<file path="config.mk">
export PLATFORM = ihp-sg13g2
export DESIGN_NAME = eu_txbuf
export DESIGN_NICKNAME = d
export VERILOG_FILES = /design/src/rtl/eu_txbuf.sv
export SDC_FILE = /design/constraint.sdc
export NUM_CORES = 1
export LEC_CHECK = 0
export BUFFER_PORTS_ARGS = -buffer_cell sg13g2_buf_2
export CAP_MARGIN = 40
export CORE_MARGIN = 20
export CORE_UTILIZATION = 34
export DETAILED_ROUTE_END_ITERATION = 16
export PLACE_DENSITY = 0.63
export SYNTH_ARGS = -nofsm -noshare
export SYNTH_HDL_FRONTEND = slang
export SYNTH_SLANG_ARGS = --single-unit
</file>
<file path="constraint.sdc">
create_clock -name clk -period 1.1 [get_ports clk]
set_input_delay 0.055 -clock clk [delete_from_list [all_inputs] [get_ports clk]]
set_output_delay 0.055 -clock clk [all_outputs]
set_load 0.02 [all_outputs]
</file>
<file path="src/rtl/eu_txbuf.sv">
// Transmit-side result buffer: queues ALU (addr, data) results and drains them in order
// onto the TX channel with a valid/ack handshake, backing off and re-sending on ack timeout.
//
// state      | meaning
// -----------+------------------------------------------------------------
// ST_IDLE    | nothing queued, tx_valid_o low
// ST_SEND    | head entry presented, waiting for ack or timeout
// ST_BACKOFF | one-cycle gap after a timeout, head kept for re-send
module eu_txbuf #(
  parameter int NUM_IDX_BITS = 2,
  parameter int ACK_TIMEOUT  = 15,
  parameter int ADDR_W       = 8,
  parameter int DATA_W       = 16
) (
  input  logic                    clk,
  input  logic                    reset_n,
  input  logic [ADDR_W-1:0]       in_addr_i,
  input  logic [DATA_W-1:0]       in_data_i,
  input  logic                    in_valid_i,
  output logic                    in_success_o,
  output logic [ADDR_W-1:0]       tx_addr_o,
  output logic [DATA_W-1:0]       tx_data_o,
  output logic                    tx_valid_o,
  input  logic                    tx_ack_i,
  output logic [NUM_IDX_BITS:0]   fill_level_o,
  output logic                    empty_o,
  output logic                    full_o,
  output logic [7:0]              retry_cnt_o
);

  localparam int DEPTH = 2 ** NUM_IDX_BITS;
  localparam int TMR_W = (ACK_TIMEOUT > 1) ? $clog2(ACK_TIMEOUT) : 1;
  localparam bit TMO_EN = (ACK_TIMEOUT != 0);
  localparam logic [TMR_W-1:0] TMR_LOAD = TMO_EN ? TMR_W'(ACK_TIMEOUT - 1) : '0;
  localparam logic [NUM_IDX_BITS:0] PTR_ONE = (NUM_IDX_BITS + 1)'(1);

  typedef logic [ADDR_W-1:0] type_exec_unit_addr;
  typedef logic [DATA_W-1:0] type_exec_unit_data;

  typedef enum logic [1:0] {
    ST_IDLE    = 2'd0,
    ST_SEND    = 2'd1,
    ST_BACKOFF = 2'd2
  } state_t;

  state_t                  state_q, state_d;
  logic [NUM_IDX_BITS:0]   wr_ptr_q, wr_ptr_d;
  logic [NUM_IDX_BITS:0]   rd_ptr_q, rd_ptr_d;
  logic [TMR_W-1:0]        tmr_q, tmr_d;
  logic [7:0]              retry_q, retry_d;
  logic                    tx_valid_q, tx_valid_d;

  type_exec_unit_addr      mem_addr_q [DEPTH];
  type_exec_unit_data      mem_data_q [DEPTH];

  logic [NUM_IDX_BITS:0]   fill;
  logic                    empty;
  logic                    full;
  logic                    push;
  logic                    pop;
  logic                    tmo_hit;
  logic [NUM_IDX_BITS-1:0] wr_idx;
  logic [NUM_IDX_BITS-1:0] rd_idx;

  assign wr_idx = wr_ptr_q[NUM_IDX_BITS-1:0];
  assign rd_idx = rd_ptr_q[NUM_IDX_BITS-1:0];
  assign fill   = wr_ptr_q - rd_ptr_q;
  assign empty  = (wr_ptr_q == rd_ptr_q);
  assign full   = (wr_idx == rd_idx) && (wr_ptr_q[NUM_IDX_BITS] != rd_ptr_q[NUM_IDX_BITS]);

  // A full buffer rejects pushes even when the head pops in the same cycle.
  assign push    = in_valid_i & ~full;
  assign pop     = tx_valid_q & tx_ack_i;
  assign tmo_hit = TMO_EN && (state_q == ST_SEND) && !tx_ack_i && (tmr_q == '0);

  always_comb begin
    wr_ptr_d = wr_ptr_q;
    rd_ptr_d = rd_ptr_q;
    if (push) wr_ptr_d = wr_ptr_q + PTR_ONE;
    if (pop)  rd_ptr_d = rd_ptr_q + PTR_ONE;
  end

  // Timer is a down-counter reloaded outside SEND and on ack; reaching zero in SEND is the timeout.
  always_comb begin
    state_d = state_q;
    tmr_d   = tmr_q;
    retry_d = retry_q;
    case (state_q)
      ST_IDLE: begin
        tmr_d = TMR_LOAD;
        if (!empty) state_d = ST_SEND;
      end
      ST_SEND: begin
        if (tx_ack_i) begin
          tmr_d = TMR_LOAD;
          if (!((fill > PTR_ONE) || push)) state_d = ST_IDLE;
        end else if (tmo_hit) begin
          tmr_d   = TMR_LOAD;
          state_d = ST_BACKOFF;
          if (retry_q != 8'hFF) retry_d = retry_q + 8'd1;
        end else if (TMO_EN) begin
          tmr_d = tmr_q - TMR_W'(1);
        end
      end
      ST_BACKOFF: begin
        tmr_d   = TMR_LOAD;
        state_d = ST_SEND;
      end
      default: begin
        tmr_d   = TMR_LOAD;
        state_d = ST_IDLE;
      end
    endcase
    tx_valid_d = (state_d == ST_SEND);
  end

  always_ff @(posedge clk) begin
    if (!reset_n) begin
      state_q    <= ST_IDLE;
      wr_ptr_q   <= '0;
      rd_ptr_q   <= '0;
      tmr_q      <= TMR_LOAD;
      retry_q    <= '0;
      tx_valid_q <= 1'b0;
    end else begin
      state_q    <= state_d;
      wr_ptr_q   <= wr_ptr_d;
      rd_ptr_q   <= rd_ptr_d;
      tmr_q      <= tmr_d;
      retry_q    <= retry_d;
      tx_valid_q <= tx_valid_d;
    end
  end

  // Storage needs no reset: reads are gated by the pointers, which are reset.
  always_ff @(posedge clk) begin
    if (push) begin
      mem_addr_q[wr_idx] <= in_addr_i;
      mem_data_q[wr_idx] <= in_data_i;
    end
  end

  assign in_success_o = push;
  assign tx_valid_o   = tx_valid_q;
  assign tx_addr_o    = empty ? '0 : mem_addr_q[rd_idx];
  assign tx_data_o    = empty ? '0 : mem_data_q[rd_idx];
  assign fill_level_o = fill;
  assign empty_o      = empty;
  assign full_o       = full;
  assign retry_cnt_o  = retry_q;

endmodule
</file>
<file path="ihp-sg13g2_excerpts/config.mk">
# Some lines of ihp-sg13g2/config.mk
# A value set with ?= is a default, which the design's own settings replace.
export DONT_USE_CELLS += \
sg13g2_lgcp_1 \
sg13g2_sighold \
sg13g2_slgcp_1 \
sg13g2_dfrbp_2
export CORE_MARGIN ?= 17.5
export PLACE_DENSITY ?= 0.65
export MIN_ROUTING_LAYER    ?= Metal2
export MAX_ROUTING_LAYER    ?= Metal5
</file>
<file path="ihp-sg13g2_excerpts/tech.lef">
# Some lines of ihp-sg13g2/lef/sg13g2_tech.lef
LAYER Metal2
  TYPE ROUTING ;
  DIRECTION VERTICAL ;
  PITCH 0.48 ;
  WIDTH 0.20 ;
END Metal2
LAYER Metal3
  TYPE ROUTING ;
  DIRECTION HORIZONTAL ;
  PITCH 0.42 ;
  WIDTH 0.20 ;
END Metal3
LAYER Metal4
  TYPE ROUTING ;
  DIRECTION VERTICAL ;
  PITCH 0.48 ;
  WIDTH 0.20 ;
END Metal4
LAYER Metal5
  TYPE ROUTING ;
  DIRECTION HORIZONTAL ;
  PITCH 0.42 ;
  WIDTH 0.20 ;
END Metal5
# Some lines of ihp-sg13g2/lef/sg13g2_stdcell.lef
SITE CoreSite
  CLASS CORE ;
  SIZE 0.48 BY 3.78 ;
END CoreSite
</file>
<file path="ihp-sg13g2_excerpts/setRC.tcl">
# Some lines of ihp-sg13g2/setRC.tcl
# Resistance in kohm and capacitance in pF, per um of wire. Final timing uses extracted values instead.
set_layer_rc -layer Metal2 -resistance 2.53519E-03 -capacitance 1.69121E-04
set_layer_rc -layer Metal3 -resistance 1.54329E-03 -capacitance 1.82832E-04
set_layer_rc -layer Metal4 -resistance 6.31424E-04 -capacitance 1.66454E-04
set_layer_rc -layer Metal5 -resistance 6.84051E-04 -capacitance 8.57431E-05
set_wire_rc -signal -resistance 2.07259E-03 -capacitance 1.73072E-04
set_wire_rc -clock -resistance 2.48603E-03 -capacitance 1.44812E-04
</file>
<file path="ihp-sg13g2_excerpts/cells.lib">
/* An excerpt, not the whole library; the values are those that the flow read. It holds, for a
   selection of cell families, the type with the most total area after synthesis of run 1. Some
   cells of the worst setup path after synthesis of run 1 are included. Some of that path's arcs
   have their delay table, in full. Where several tables fit an arc's edges, the slowest sets its
   delay; tables that set no delay on this path are left out. Everything else is left out. */
/* ihp-sg13g2/lib/sg13g2_stdcell_typ_1p20V_25C.lib */
library (sg13g2_stdcell_typ_1p20V_25C) {
  delay_model : table_lookup;
  capacitive_load_unit (1,pf);
  leakage_power_unit : "1pW";
  time_unit : "1ns";
  voltage_unit : "1V";
  nom_temperature : 25;
  nom_voltage : 1.2;
  operating_conditions (sg13g2_stdcell_typ_1p20V_25C) {
    process : 1;
    temperature : 25;
    voltage : 1.2;
  }
  lu_table_template (TIMING_DELAY_7x7ds1) {
    variable_1 : input_net_transition;
    variable_2 : total_output_net_capacitance;
  }
  cell (sg13g2_and2_1) {
    area : 9.072;
    cell_leakage_power : 137.61;
    pin (X) {
      direction : "output";
      function : "(A*B)";
      max_capacitance : 0.3;
    }
    pin (A) {
      direction : "input";
      capacitance : 0.00254256;
    }
    pin (B) {
      direction : "input";
      capacitance : 0.00253612;
    }
  }
  cell (sg13g2_buf_8) {
    area : 23.5872;
    cell_leakage_power : 692.69;
    pin (X) {
      direction : "output";
      function : "A";
      max_capacitance : 2.4;
    }
    pin (A) {
      direction : "input";
      capacitance : 0.00856578;
    }
  }
  cell (sg13g2_dfrbpq_1) {
    area : 48.9888;
    cell_leakage_power : 510.516;
    pin (Q) {
      direction : "output";
      function : "IQ";
      max_capacitance : 0.3;
    }
    pin (CLK) {
      direction : "input";
      capacitance : 0.00276968;
    }
    pin (D) {
      direction : "input";
      capacitance : 0.00141962;
    }
    pin (RESET_B) {
      direction : "input";
      capacitance : 0.00508666;
    }
    ff (IQ,IQN) {
      clear : "RESET_B'";
      clocked_on : "CLK";
      next_state : "D";
    }
  }
  cell (sg13g2_mux2_1) {
    area : 18.144;
    cell_leakage_power : 246.339;
    pin (X) {
      direction : "output";
      function : "(!S*A0)+(S*A1)";
      max_capacitance : 0.3;
      timing () {
        related_pin : "S";
        timing_sense : negative_unate;
        timing_type : combinational;
        when : "(A0 * !A1)";
        cell_rise (TIMING_DELAY_7x7ds1) {
          index_1 ("0.0186, 0.0966, 0.174, 0.3294, 0.6408, 1.263, 2.5074");
          index_2 ("0.001, 0.0234, 0.039, 0.0648, 0.108, 0.18, 0.3");
          values ( \
            "0.115562, 0.184804, 0.228487, 0.300162, 0.420002, 0.619189, 0.950864", \
            "0.148863, 0.218209, 0.261906, 0.333675, 0.453421, 0.652689, 0.984593", \
            "0.169573, 0.238893, 0.282511, 0.354227, 0.473924, 0.673092, 1.00505", \
            "0.198968, 0.268352, 0.312032, 0.383808, 0.503451, 0.702602, 1.03451", \
            "0.239616, 0.309238, 0.352924, 0.424786, 0.544443, 0.743686, 1.07545", \
            "0.291374, 0.361519, 0.405289, 0.477068, 0.596893, 0.796155, 1.12786", \
            "0.354329, 0.426147, 0.46997, 0.541779, 0.661602, 0.861093, 1.19323" \
          );
        }
      }
    }
    pin (A0) {
      direction : "input";
      capacitance : 0.00278055;
    }
    pin (A1) {
      direction : "input";
      capacitance : 0.00288461;
    }
    pin (S) {
      direction : "input";
      capacitance : 0.00505031;
    }
  }
  cell (sg13g2_or3_2) {
    area : 14.5152;
    pin (X) {
      direction : "output";
      function : "(A+B+C)";
      max_capacitance : 0.6;
      timing () {
        related_pin : "B";
        timing_sense : positive_unate;
        timing_type : combinational;
        cell_rise (TIMING_DELAY_7x7ds1) {
          index_1 ("0.0186, 0.0966, 0.174, 0.3294, 0.6408, 1.263, 2.5074");
          index_2 ("0.001, 0.0468, 0.078, 0.1296, 0.216, 0.36, 0.6");
          values ( \
            "0.0716314, 0.144239, 0.187948, 0.259746, 0.379401, 0.57851, 0.910651", \
            "0.114122, 0.187619, 0.231351, 0.303072, 0.422897, 0.622314, 0.953753", \
            "0.143737, 0.219537, 0.263175, 0.334835, 0.454524, 0.653714, 0.985587", \
            "0.187132, 0.267618, 0.311105, 0.382716, 0.502438, 0.701234, 1.03315", \
            "0.249438, 0.33874, 0.382047, 0.453062, 0.57227, 0.770783, 1.10245", \
            "0.33522, 0.441867, 0.484346, 0.554919, 0.673196, 0.870949, 1.20209", \
            "0.441444, 0.572832, 0.622457, 0.6946, 0.812253, 1.00882, 1.33879" \
          );
        }
      }
    }
    pin (A) {
      direction : "input";
      capacitance : 0.00258569;
    }
    pin (B) {
      direction : "input";
      capacitance : 0.00252154;
    }
    pin (C) {
      direction : "input";
      capacitance : 0.00239671;
    }
  }
  cell (sg13g2_xor2_1) {
    area : 14.5152;
    cell_leakage_power : 184.817;
    pin (X) {
      direction : "output";
      function : "(A^B)";
      max_capacitance : 0.3;
    }
    pin (A) {
      direction : "input";
      capacitance : 0.00574527;
    }
    pin (B) {
      direction : "input";
      capacitance : 0.00513561;
    }
  }
}
</file>
== Use of the excerpt's cells after synthesis of run 1 ==
Cells by type
  dfrbpq_1: number 118, area 5780.7 um^2
  mux2_1: number 96, area 1741.8 um^2
  and2_1: number 27, area 244.9 um^2
  buf_8: number 7, area 165.1 um^2
  xor2_1: number 11, area 159.7 um^2
  or3_2: number 1, area 14.5 um^2
  types not in the excerpt (28): number 120, area 1917.8 um^2
  all cells: number 380, area 10024.5 um^2

== Worst setup path after synthesis of run 1, arc by arc ==
No wires, ideal clock.
Start of the path
  path kind: register -> register
  launch clock arrival: 0.0000 ns
Arc by arc
  dfrbpq_1: timing arc CLK -> Q, transitions rise -> rise, input slew 0.0000 ns, fanout 1, output load 0.0087 pF, cell delay 0.1698 ns, output arrival 0.1698 ns
  buf_8: timing arc A -> X, transitions rise -> rise, input slew 0.0467 ns, fanout 8, output load 0.0256 pF, cell delay 0.0792 ns, output arrival 0.2490 ns
  xor2_1: timing arc B -> X, transitions rise -> rise, input slew 0.0275 ns, fanout 3, output load 0.0251 pF, cell delay 0.2170 ns, output arrival 0.4659 ns
  or3_2: timing arc B -> X, transitions rise -> rise, input slew 0.2328 ns, fanout 4, output load 0.0204 pF, cell delay 0.1930 ns, output arrival 0.6589 ns
  inv_4: timing arc A -> Y, transitions rise -> fall, input slew 0.0609 ns, fanout 3, output load 0.0277 pF, cell delay 0.0456 ns, output arrival 0.7045 ns
  nor2_2: timing arc B -> Y, transitions fall -> rise, input slew 0.0341 ns, fanout 3, output load 0.0282 pF, cell delay 0.1201 ns, output arrival 0.8247 ns
  nand3b_1: timing arc B -> Y, transitions rise -> fall, input slew 0.1334 ns, fanout 1, output load 0.0036 pF, cell delay 0.1063 ns, output arrival 0.9310 ns
  buf_4: timing arc A -> X, transitions fall -> fall, input slew 0.0693 ns, fanout 6, output load 0.0535 pF, cell delay 0.1235 ns, output arrival 1.0545 ns
  buf_16: timing arc A -> X, transitions fall -> fall, input slew 0.0556 ns, fanout 10, output load 0.0500 pF, cell delay 0.0895 ns, output arrival 1.1440 ns
  mux2_1: timing arc S -> X, transitions fall -> rise, input slew 0.0265 ns, fanout 1, output load 0.0014 pF, cell delay 0.1202 ns, output arrival 1.2642 ns
End of the path
  data arrival time: 1.2642 ns
  required time: 0.9822 ns
  setup slack: -0.2820 ns

==> flow_results.org, run 1 <==
** Floorplan
- The floorplan step defined a die boundary enclosing 44800 µm².
- The region available for standard cell placement spans 28500 µm².
- Chip height :: 212 µm
- The design received a total of 0 well taps at floorplan.
- In this run the count of I/O pins placed on the die edge is 67.
- Initial Utilization :: 35.2%
- Chip Width :: 212 µm
- The initialized floorplan defines 44 standard-cell rows.

** Cells and area
- The final layout contains 726 nets.
- Ant diodes :: 0
- Number of inserted filler cells in the final layout :: 1480
- Fraction of final layout cells with drive strength greater than 1 :: 27.2%
- Area growth from synthesis to layout :: 49.5%
- Once layout is done, the placed cells without fillers occupy 15000 µm².
- For this run, the share of the core covered by cells in the final layout is 52.6%.

** Critical path
- CP Data Required Time :: 1.04 ns
- Startpoint-to-endpoint class of the critical path :: flip-flop to output port
- Arrival time reported for the critical path endpoint :: 1.33 ns
- Crit start category :: flip-flop
- Of all nets on the critical path, the largest fanout is 8.
- Crit path capture type :: output port

** GRT
- After global routing the overflow that remains totals 0.
- Global routing used 5.73% of the available tracks.
- The first global-routing pass estimated 29300 µm of wire.
- The via count of the first global-routing pass is 4249.
- The number of antenna violations at the first check in global routing is 0.
- Entering global routing, the biggest net connects 17 pins.

** Power
- Switching power of the nets :: 3.10 mW
- Gate power share :: 17.4%
- The internal portion of the total power is 13.6 mW.
- Switching share of total power :: 18.6%
- After layout, the design draws a total of 16.7 mW.
- Power share of the clock group :: 36.3%
- In this run the static leakage power is 999 nW.
- Sequential cells burn 46.3% of the power.
- Largest voltage drop on the vdd net :: 7.60 mV
- Dividing total power by cell area gives a power density of 1110 nW/µm².

** Route
- The first detailed-routing pass ran for 4 iterations.
- Highest metal layer with signal wires :: Metal4
- DRT antenna net count :: 0
- Drc violations :: 0
- Total length of routed Metal4 wires :: 136 µm
- Detailed routing inserted a total of 3745 vias.
- Wire segments on Metal3 add up to 8060 µm in the final route.
- The detailed router put a total of 10700 µm of wire on Metal2.
- Average routed wire per standard cell :: 26.7 µm
- In the routed layout, each cell is associated on average with a via count of 5.30.
- Iteration-0 DRC count of the detailed router :: 122
- After detailed routing, the total wire length is 18900 µm.

** Timing
- Pins over their fanout limit :: 1
- After layout, the worst setup slack is -0.286 ns.
- For the final database, setup skew stands at 0.00459 ns.
- Slew HR :: 89.4%
- For the finished layout, the period the worst path requires is 1.39 ns.
- The final-report max-slew violation count is 0.
- The final critical path takes up 126% of the cycle.
- Final setup violating endpoints :: 128
- Setup repair after global routing could not meet its margin everywhere.
- The count of final hold-check violations was 0.
- Worst Max-Slew Pin Slew :: 0.266 ns
- Sum of negative setup slack :: -23.33 ns
- For this run, the top clock speed supported by timing is 722 MHz.

** Synth
- After synthesis, the largest family of logic cells by area is multiplexers.
- Number of warnings reported in the yosys synthesis log :: 1
- Most common library cells after synthesis :: dfrbpq_1, mux2_1, and2_1
- Cell Area, Synth :: 10000 µm²
- Post-synthesis cell count :: 380
- Share of Yosys cell area claimed by the top area cell type :: 57.7%
- The biggest area contributor in the post-synthesis netlist is dfrbpq_1.
- Dividing the synthesized area by the synthesized cell count gives 26.4 µm².
- Synthesis inferred 118 register bits.
- Synthesized-area fraction occupied by and/or/nand/nor cells :: 7.66%
- After synthesis, the cell types taking the most area are dfrbpq_1, mux2_1, mux4_1.
- Ys flop type :: dfrbpq_1
- Share of the synthesized area in compound gates (AO/OA/AOI/OAI) :: 1.18%
- Count of unique library cells instantiated by Yosys :: 34
- The portion of synthesized area spent on multiplexers is 26.5%.
- dfrbpq_1 is the most common cell in the netlist.
- Sequential-to-total area share from yosys stat :: 57.7%
- Of the total synthesized cell area, the portion taken by XOR and XNOR cells is 2.32%.

** Place
- The HPWL after detailed placement is 13300 µm.
- In this run the cell area measured after placement is 11800 µm².
- GPL Wtd Cong :: 0.506
- In this run the tool buffered the top-level ports with 66 buffer cells.

** Run
- The tool flagged a number of max-cap violations equal to 0.

** Clock network
- Clock latency on the worst-skew pair, taken at its later pin, is 0.37 ns.
- The tree built by TritonCTS fans out to 118 sinks.
- Number of buffers created by CTS :: 49
- CTS clock-pin slew for the worst setup and hold paths :: 0.02 ns
- TritonCTS built the clock tree.
- CTS H-Tree Depth :: 5
- Master cell of the clock root buffer :: buf_8
- No sink is reached through more buffers than the 3 on the longest clock path.

** Min path
- Worst hold path class :: input pin to flip-flop

** Run status
- Outcome :: complete, but fails checks
- Failing checks :: fanout limit, setup timing
-- path summary, 6_finish.rpt --
kind                                       start                end  slack [ns]  cells after the start
worst min-delay path                  in_valid_i         state_q[0]        0.05                      4
worst min register to register  mem_data_q[0][5]   mem_data_q[0][5]        0.31                      1
worst max register to register       rd_ptr_q[2]  mem_data_q[3][12]       -0.23                      8
worst max-delay path                 wr_ptr_q[0]      tx_data_o[13]       -0.29                      7
-- logic make-up after synthesis --
group           count (synthesis)
simple gates                   81
xor+xnor                       16
other cells                     1
buf+inv                        32
compound gates                 12
mux                           120
flops                         118
-- power groups by stage --
stage	Sequential [mW]	Clock (mW)	Combinational (mW)
2_1_floorplan	7.60	0	1.62
3_3_place_gp	7.71	0	2.16
3_5_place_dp	7.75	0	2.19
4_1_cts	7.72	6.11	2.71
5_1_grt	7.81	6.34	3.10
6_report	7.72	6.05	2.90
-- layout make-up --
cell class / instances / area, µm² / area share, %
Sequential cell: 118 / 5790 / 38.6
Multi-Input combinational cell: 229 / 3820 / 25.5
Timing Repair Buffer: 177 / 2920 / 19.5
Clock buffer: 50 / 1510 / 10.1
Tie cell: 118 / 856 / 5.71
Clock inverter: 10 / 54.4 / 0.363
Inverter: 5 / 34.5 / 0.230
-- layer usage --
layer | GRT usage [%] | vias up
Metal4 | 0.00990 | 0
Metal5 | 0 | -
Metal3 | 9.23 | 34
Metal2 | 14.3 | 1705
Metal1 | - | 2006
-- metrics by stage --
step,worst slack [ns],hold slack [ns],std cells
after floorplan,-0.270,0.142,497
after global placement,-0.0899,0.230,596
after CTS,-0.268,0.0440,705
after global routing,-0.354,0.0518,707
final,-0.286,0.0521,707
after detailed placement,-0.129,0.235,596
-- cells in the final DEF, fill, tap and decap left out, drive strengths merged --
cell type and count:
nand4 2, and3 1, a21o 2, xor2 11
dlygate4sd3 26, mux2 96, xnor2 5, buf 201
or2 2, inv 15, nand3 7, nand2 7
mux4 24, nor3 4, nor2b 2, dfrbpq 118
nand3b 4, a21oi 4, tiehi 118, or4 2
o21ai 5, nand2b 2, or3 3, nor2 15
and2 27, a22oi 1, and4 3
-- repair_timing --
item | CTS | global route
pin swaps | 8 | 18
endpoints found under the setup margin | 114 | 136
setup buffers | 23 | 10
resized for setup | 64 | 40
hold buffers | 26 | 0
hold endpoints to repair | 104 | 0
-- sequential cells by signal, summed over array words and instances (netlist names), named ones only --
name and count:
state_q 2, tmr_q 4, mem_addr_q 32, wr_ptr_q 3, mem_data_q 64, rd_ptr_q 3, retry_cnt_o 8
-- critical path, stage by stage, from the launching register on --
cell,delay (ns)
dfrbpq_2,0.18
xor2_1,0.11
buf_2,0.10
or3_2,0.21
buf_16,0.10
buf_8,0.08
and2_1,0.08
buf_8,0.08
No activity file was read; power rests on OpenSTA's default activity.
==> run 2, diff against run 1 <==
--- a/config.mk
+++ b/config.mk
@@ -11,5 +11,5 @@
 export CORE_UTILIZATION = 34
 export DETAILED_ROUTE_END_ITERATION = 16
-export PLACE_DENSITY = 0.63
+export RECOVER_POWER = 100
 export SYNTH_ARGS = -nofsm -noshare
 export SYNTH_HDL_FRONTEND = slang
==> constraint.sdc (replaced) <==
create_clock -name clk -period 1.1 [get_ports clk]
set_input_delay 0.055 -clock clk [delete_from_list [all_inputs] [get_ports clk]]
set_output_delay 0.055 -clock clk [all_outputs]
set_load 0.1 [all_outputs]
==> flow_results.org, run 2 (synthesis gave the netlist of run 1 again) <==
** Critical path
- The data arrival time at the worst-slack endpoint was 1.37 ns (+0.04 ns).
- The slack of the worst reg-to-reg path came to -0.23 ns (about the same).
- The data required time at the worst endpoint came to 1.04 ns (about the same).
- The most critical setup path has its endpoint at tx_data_o[8].
- The most critical setup path has its startpoint at wr_ptr_q[1].
- The largest stage delay on the critical path is 0.19 ns (-0.02 ns).
- The number of cells traversed by the worst register-to-register path was 8 (unchanged).
- Most frequent CP cell :: buf_16
- The cell count along the critical path came to 7 (unchanged).
- FF-to-FF End :: mem_data_q[3][2]
- In this design, the largest share of critical-path delay is due to buffers and inverters.
- Count of buffer and inverter cells on the critical path :: 4 (unchanged)
- The slowest stage of the critical path is the dfrbpq_2 cell.
- Startpoint-to-endpoint class of the critical path :: flip-flop to output port
- Crit path capture type :: output port
- Traced cell by cell, the critical path runs through xor2_1, buf_2, or3_1, buf_8, buf_16, and2_2, buf_16.
- The maximum net fanout on the critical path is 6 (-2).
- Crit start category :: flip-flop
- The worst register-to-register path begins at wr_ptr_q[1].

** Cells and area
- Post-Layout Cell Count :: 713 (+0.85%)
- Area growth from synthesis to layout :: 56.7%
- The number of fill cells is 1420 (-4.1%).
- Max reg flops :: 64 (unchanged)
- The library cell used most frequently in the layout, excluding fill and tap cells, is tiehi.
- The share of cells above drive strength 1 is 29.5% (+2.3 points).
- Most frequent cells in the layout :: tiehi, dfrbpq_1, mux2_1
- More flip-flops sit in one register than any other, and that register is mem_data_q.
- The number of antenna diodes was 0 (unchanged).
- Net count, final :: 732 (+0.83%)

** GRT
- The via count of the first global-routing pass came to 4231 (-0.42%).
- The global routing Metal4 resource utilization was 0% (-0.0099 points).
- Overall global routing resource usage :: 5.80% (+0.063 points)
- The first-pass GRT wire length is 29400 µm (+0.57%).
- The global-route track usage on Metal2 was 14.2% (-0.040 points).
- Grt Metal3 use :: 9.49% (+0.26 points)
- Remaining global-route overflow :: 0 (unchanged)
- Antenna violations before repair :: 0 (unchanged)
- Top Usage Layer GRT :: Metal2
- Maximum number of pins on one net before global-route repair :: 17 (unchanged)

** Timing
- Unrepaired setup endpoints after global routing :: yes
- Final count of pins violating max slew :: 0 (unchanged)
- Final worst setup slack :: -0.320 ns (-0.0345 ns)
- The count of final hold-check violations is 0 (unchanged).
- Shortest period the worst path allows :: 1.42 ns (+0.0345 ns)
- The aggregate negative setup slack is -28.00 ns (-4.67 ns).
- The part of the cycle the worst path needs came to 129% (+3.1 points).
- Clock skew :: 0.00401 ns (-0.000571 ns)
- Pins over their fanout limit :: 1 (unchanged)
- Slew HR :: 82.7% (-6.7 points)
- Worst Max-Slew Pin Slew :: 0.433 ns (+0.168 ns)
- The final number of setup-violating endpoints was 132 (+3.1%).
- Max Fclk :: 704 MHz (-2.4%)

** Place
- The pre-CTS setup slack is -0.171 ns (-0.0422 ns).
- Cell count after placement :: 597 (+0.17%)
- Final HPWL from detailed placement :: 13400 µm (+0.78%)
- Quantity of I/O buffers inserted on ports :: 66 (unchanged)
- The final weighted congestion in routability-driven placement was 0.520 (+2.8%).

** Run status
- The flow ran to the end, but the final reports show violations.
- Failing checks :: fanout limit, setup timing

** Power
- Power per cell area :: 1170 nW/µm² (+4.8%)
- Largest voltage drop on the vdd net :: 9.46 mV (+25%)
- Static Leak :: 976 nW (-2.2%)

** Floorplan
- The placement row count was 44 (unchanged).
- The vertical extent of the die was 212 µm (unchanged).
- Initial Utilization :: 35.2% (unchanged)
- Floorplan die area :: 44800 µm² (unchanged)
- Top Ports :: 67 (unchanged)
- Inserted tap cell count :: 0 (unchanged)
- Chip Width :: 212 µm (unchanged)
- Floorplan Core Area :: 28500 µm² (unchanged)

** Run
- The number of violations of the max-capacitance limit was 0 (unchanged).

** Min path
- The min-delay analysis places its worst path in the category input pin to flip-flop.
- The startpoint identified for the worst hold timing path is in_valid_i.

** Clock network
- TritonCTS built the clock tree.
- The count of clock tree sinks was 118 (unchanged).
- Master cell of the clock root buffer :: buf_8
- The maximum clock path buffer count was 3 (unchanged).
- Number of buffers created by CTS :: 49 (unchanged)
- CTS clock-pin slew for the worst setup and hold paths :: 0.02 ns (about the same)
- CTS H-Tree Depth :: 5 (unchanged)
- Clock latency on the worst-skew pair :: 0.37 ns (about the same)

** Route
- Average routed wire per standard cell :: 26.6 µm (-0.32%)
- Iteration-0 DRC count of the detailed router :: 117 (-4.1%)
- The number of nets with antenna violations after detailed routing was 0 (unchanged).
- Number of detailed-route iterations in the first pass :: 4 (unchanged)
- Drc violations :: 0 (unchanged)
- The wire length after detailed routing was 19000 µm (+0.53%).
- Vias per inst :: 5.12 (-3.3%)
- Count of vias placed by the detailed router :: 3651 (-2.5%)
## run 2: layout make-up
type / count / area, µm² / area share, %
tie cells: 118 / 856 / 5.45
clock buffers: 50 / 1510 / 9.62
repair buffers: 183 / 3570 / 22.7
flip-flops and latches: 118 / 5800 / 36.9
inverters: 5 / 70.8 / 0.450
clock inverters: 10 / 54.4 / 0.346
multi-input cells: 229 / 3850 / 24.5
## run 2: routing by layer
metal,vias up,routed length (µm)
Metal5,-,0
Metal4,0,97
Metal3,17,8290
Metal2,1612,10600
Metal1,2022,-
## run 2: where the power goes
group | switching [mW] | total, mW | internal [mW]
sequential | 0.399 | 7.72 | 7.32
combinational | 1.96 | 4.55 | 2.60
clock | 1.70 | 6.04 | 4.34
total | 4.06 | 18.3 | 14.3
## run 2: worst min path at each step
stage / cells after the start / endpoint / slack (ns)
3_5_place_dp: 3 / retry_cnt_o[5] / 0.23
5_1_grt: 4 / state_q[0] / 0.07
4_1_cts: 4 / state_q[0] / 0.05
6_report: 4 / state_q[0] / 0.06
3_3_place_gp: 3 / retry_cnt_o[6] / 0.23
2_1_floorplan: 2 / retry_cnt_o[5] / 0.14
## run 2: worst min-delay path, cell delays in order
cell	delay, ns
buf_2	0.08
o21ai_1	0.08
nand3b_1	0.05
a21o_1	0.10
## run 2: stage by stage
step | instance area (µm²) | power (mW) | utilization (%) | hold slack [ns]
after floorplan | 11200 | 10.3 | - | 0.142
after global routing | 15700 | 18.9 | 55.1 | 0.0705
after CTS | 15500 | 18.4 | 54.5 | 0.0486
final | 15700 | 18.3 | 55.1 | 0.0593
after global placement | 12900 | 11.8 | 45.4 | 0.234
after detailed placement | 12900 | 11.9 | 45.4 | 0.235
## run 2: repair_timing
item | 4_1_cts | 5_1_grt
pin swaps | 14 | 12
hold buffers | 26 | 0
setup endpoints to repair | 128 | 137
endpoints found under the hold margin | 104 | 0
resized for setup | 50 | 21
setup buffers | 17 | 17
==> run 3, diff against run 2 <==
Settings changed: CORE_UTILIZATION 34 to 52, MAX_ROUTING_LAYER from default to Metal4, PLACE_DENSITY from default to 0.78.
Clock period 1.1 ns to 1.2 ns, I/O delays scaled along.
==> flow_results.org, run 3 (synthesis gave the netlist of run 1 again) <==
** Run status
- The flow ran to the end, but the final reports show violations.
- The checks that failed: fanout limit, setup timing.

** Floorplan
- Chip height :: 179 µm (-16%)
- FP Rows :: 36 (-18%)
- The area of the core came to 18800 µm² (-34%).
- The number of tapcells is 0 (unchanged).
- Initial Utilization :: 53.3% (+18 points)
- The area of the die came to 32000 µm² (-29%).
- Chip Width :: 179 µm (-16%)
- Top Ports :: 67 (unchanged)

** Route
- Total length of routed Metal4 wires :: 618 µm (+540%)
- Vias per inst :: 5.60 (+9.4%)
- Average routed wire per standard cell :: 29.2 µm (+10%)
- The length of routed Metal3 wiring came to 8320 µm (+0.40%).
- DRT antenna net count :: 0 (unchanged)
- Wire length on Metal2 :: 11800 µm (+12%)
- The length of the first detailed-routing pass in iterations was 4 (unchanged).
- Drc violations :: 0 (unchanged)
- The DRC violation total after the first TritonRoute iteration is 265 (+130%).
- Count of vias placed by the detailed router :: 3983 (+9.1%)
- The wire length after detailed routing came to 20800 µm (+9.7%).

** Critical path
- In this run the critical register-to-register path is captured at mem_data_q[1][5].
- CP Data Required Time :: 1.14 ns (+0.10 ns)
- Crit start category :: flip-flop
- Most frequent CP cell :: buf_8
- Family of cells with the greatest summed delay on the critical path :: buffers and inverters
- The number of cells traversed by the worst register-to-register path came to 8 (unchanged).
- Critical path peak fanout :: 4 (-2)
- The count of buffer and inverter cells on the critical path is 4 (unchanged).
- The largest stage delay on the critical path was 0.20 ns (about the same).
- Launch instance of the worst register-to-register path :: wr_ptr_q[1]
- Crit path capture type :: output port
- The worst setup path is of the flip-flop to output port kind.
- Cell with the biggest individual delay on the critical path :: dfrbpq_2
- Cell breakdown of the critical path :: xor2_1, buf_2, or3_1, buf_8, buf_8, and2_2, buf_16
- The slack of the worst reg-to-reg path is -0.19 ns (+0.04 ns).
- The data arrival time at the worst-slack endpoint was 1.43 ns (+0.06 ns).

** Timing
- Clock skew :: 0.0133 ns (+0.00929 ns)
- For this run, the top clock speed supported by timing is 672 MHz.
- In the finished design, the share of the clock period the worst path needs comes to 124%.
- Final worst setup slack :: -0.289 ns (+0.0318 ns)
- Setup repair after global routing could not meet its margin everywhere.
- Pins over their fanout limit :: 1 (unchanged)
- The count of final hold-check violations is 0 (unchanged).
- Shortest period the worst path allows :: 1.49 ns
- The final-report max-slew violation count is 0 (unchanged).
- Sum of negative setup slack :: -17.88 ns (+10.12 ns)
- The transition time of the tightest slew-check pin is 0.298 ns (-0.135 ns).
- The max-slew headroom at the worst pin was 88.1% (+5.4 points).
- The final number of setup-violating endpoints is 128 (-3.0%).

** GRT
- Antenna violations before repair :: 0 (unchanged)
- Remaining global-route overflow :: 0 (unchanged)
- The first-pass GRT wire length is 29800 µm (+1.2%).
- Overall global routing resource usage :: 11.5% (+5.7 points)
- Maximum number of pins on one net before global-route repair :: 17 (unchanged)
- The via count of the first global-routing pass came to 4178 (-1.3%).

** Cells and area
- Ant diodes :: 0 (unchanged)
- Leaving out fill and tap cells, the most frequent cell in the layout is tiehi.
- The number of flip-flops under the largest register name was 64 (unchanged).
- Area growth from synthesis to layout :: 50.5%
- The final design area excluding fillers is 15100 µm² (-4.0%).
- Net count, final :: 730 (-0.27%)
- Leaving out fill and tap cells, the most frequent cells in the layout are tiehi, dfrbpq_1, mux2_1.
- Ranked by flip-flop count, first place goes to mem_data_q.
- The share of cells above drive strength 1 is 30.4% (+0.93 points).
- Post-Layout Cell Count :: 711 (-0.28%)

** Min path
- Endpoint of the worst hold path :: retry_cnt_o[5]
- In this run the worst hold path is classified as input pin to flip-flop.
- Hold Path Origin :: reset_n
- Number of cells traversed by the worst hold path :: 4 (unchanged)

** Place
- The final weighted congestion in routability-driven placement is 0.625 (+20%).
- The pre-CTS setup slack is -0.0263 ns (+0.145 ns).
- Cell count after placement :: 584 (-2.2%)
- The placed cell area is 12700 µm² (-1.6%).
- Quantity of I/O buffers inserted on ports :: 66 (unchanged)
- The HPWL after detailed placement was 12500 µm (-7.1%).

** Power
- Power per cell area :: 967 nW/µm² (-17%)
- Largest voltage drop on the vdd net :: 15.4 mV (+63%)
- The reported leakage power came to 413 nW (-58%).

** Clock network
- CTS clock-pin slew for the worst setup and hold paths :: 0.04 ns (+0.02 ns)
- Number of buffers created by CTS :: 49 (unchanged)
- The depth of the CTS H-tree is 5 (unchanged).
- The clock network latency to the later pin of the worst-skew pair is 0.44 ns (+0.07 ns).
- TritonCTS built the clock tree.
- The count of clock tree sinks came to 118 (unchanged).
- Longest Clk Path Bufs :: 3 (unchanged)
- Master cell of the clock root buffer :: buf_4

** Run
- Max-cap violation count :: 0 (unchanged)
==> run 3: changes by cell type in the layout (fill, tap and decap cells not counted), moves of 2 or more <==
cell | previous run | this run
buf_2 | 46 | 48
buf_8 | 59 | 50
buf_4 | 1 | 36
buf_1 | 46 | 34
buf_16 | 55 | 36
==> run 3: through the flow <==
step / util (%) / hold WS, ns / power (mW)
2_1_floorplan: - / 0.147 / 9.41
3_3_place_gp: 67.7 / 0.232 / 10.7
3_5_place_dp: 67.7 / 0.237 / 10.8
4_1_cts: 77.7 / 0.166 / 14.3
5_1_grt: 80.2 / 0.166 / 15.1
6_report: 80.2 / 0.184 / 14.6
==> run 3: power breakdown <==
group	internal [mW]	switching (mW)
clock	2.01	1.23
combinational	2.38	1.85
sequential	6.69	0.417
==> run 3: how the worst max path moves through the flow <==
| stage | start | to | slack, ns | depth (start not counted) |
|---|---|---|---|---|
| after floorplan | wr_ptr_q[0] | mem_addr_q[2][4] | -1.13 | 9 |
| after global placement | rd_ptr_q[2] | mem_data_q[1][13] | 0.01 | 7 |
| after detailed placement | wr_ptr_q[1] | mem_data_q[1][4] | -0.03 | 7 |
| after CTS | rd_ptr_q[1] | tx_data_o[6] | -0.27 | 7 |
| after global routing | rd_ptr_q[0] | tx_data_o[14] | -0.37 | 7 |
| final | wr_ptr_q[1] | tx_addr_o[1] | -0.29 | 7 |
==> run 3: repair_timing <==
item	in CTS	in global routing
setup buffers	30	20
pin swaps	10	18
gates resized for setup	34	37
hold endpoints to repair	108	0
setup endpoints to repair	66	132
hold buffers	27	0
==> run 3: metal layers <==
| metal | track usage, % | up-vias | share of wire [%] |
|---|---|---|---|
| Metal5 | - | - | 0 |
| Metal1 | - | 2019 | - |
| Metal4 | 0.0430 | 0 | 3.0 |
| Metal2 | 22.5 | 1864 | 57 |
| Metal3 | 11.8 | 100 | 40 |
==> run 3: worst min-delay path: cells and delay by family <==
kind	cells	cell delay, ns
AOI/OAI and AO/OA	2	0.08
buffers and inverters	2	0.45
==> run 3: layout make-up <==
type,instances,area (µm²)
sequential,118,5800
multi-input combinational,229,3840
fill,603,3730
timing repair buffer,181,3590
clock buffer,50,864
tie,118,856
inverter,5,68.9
clock inverter,10,54.4
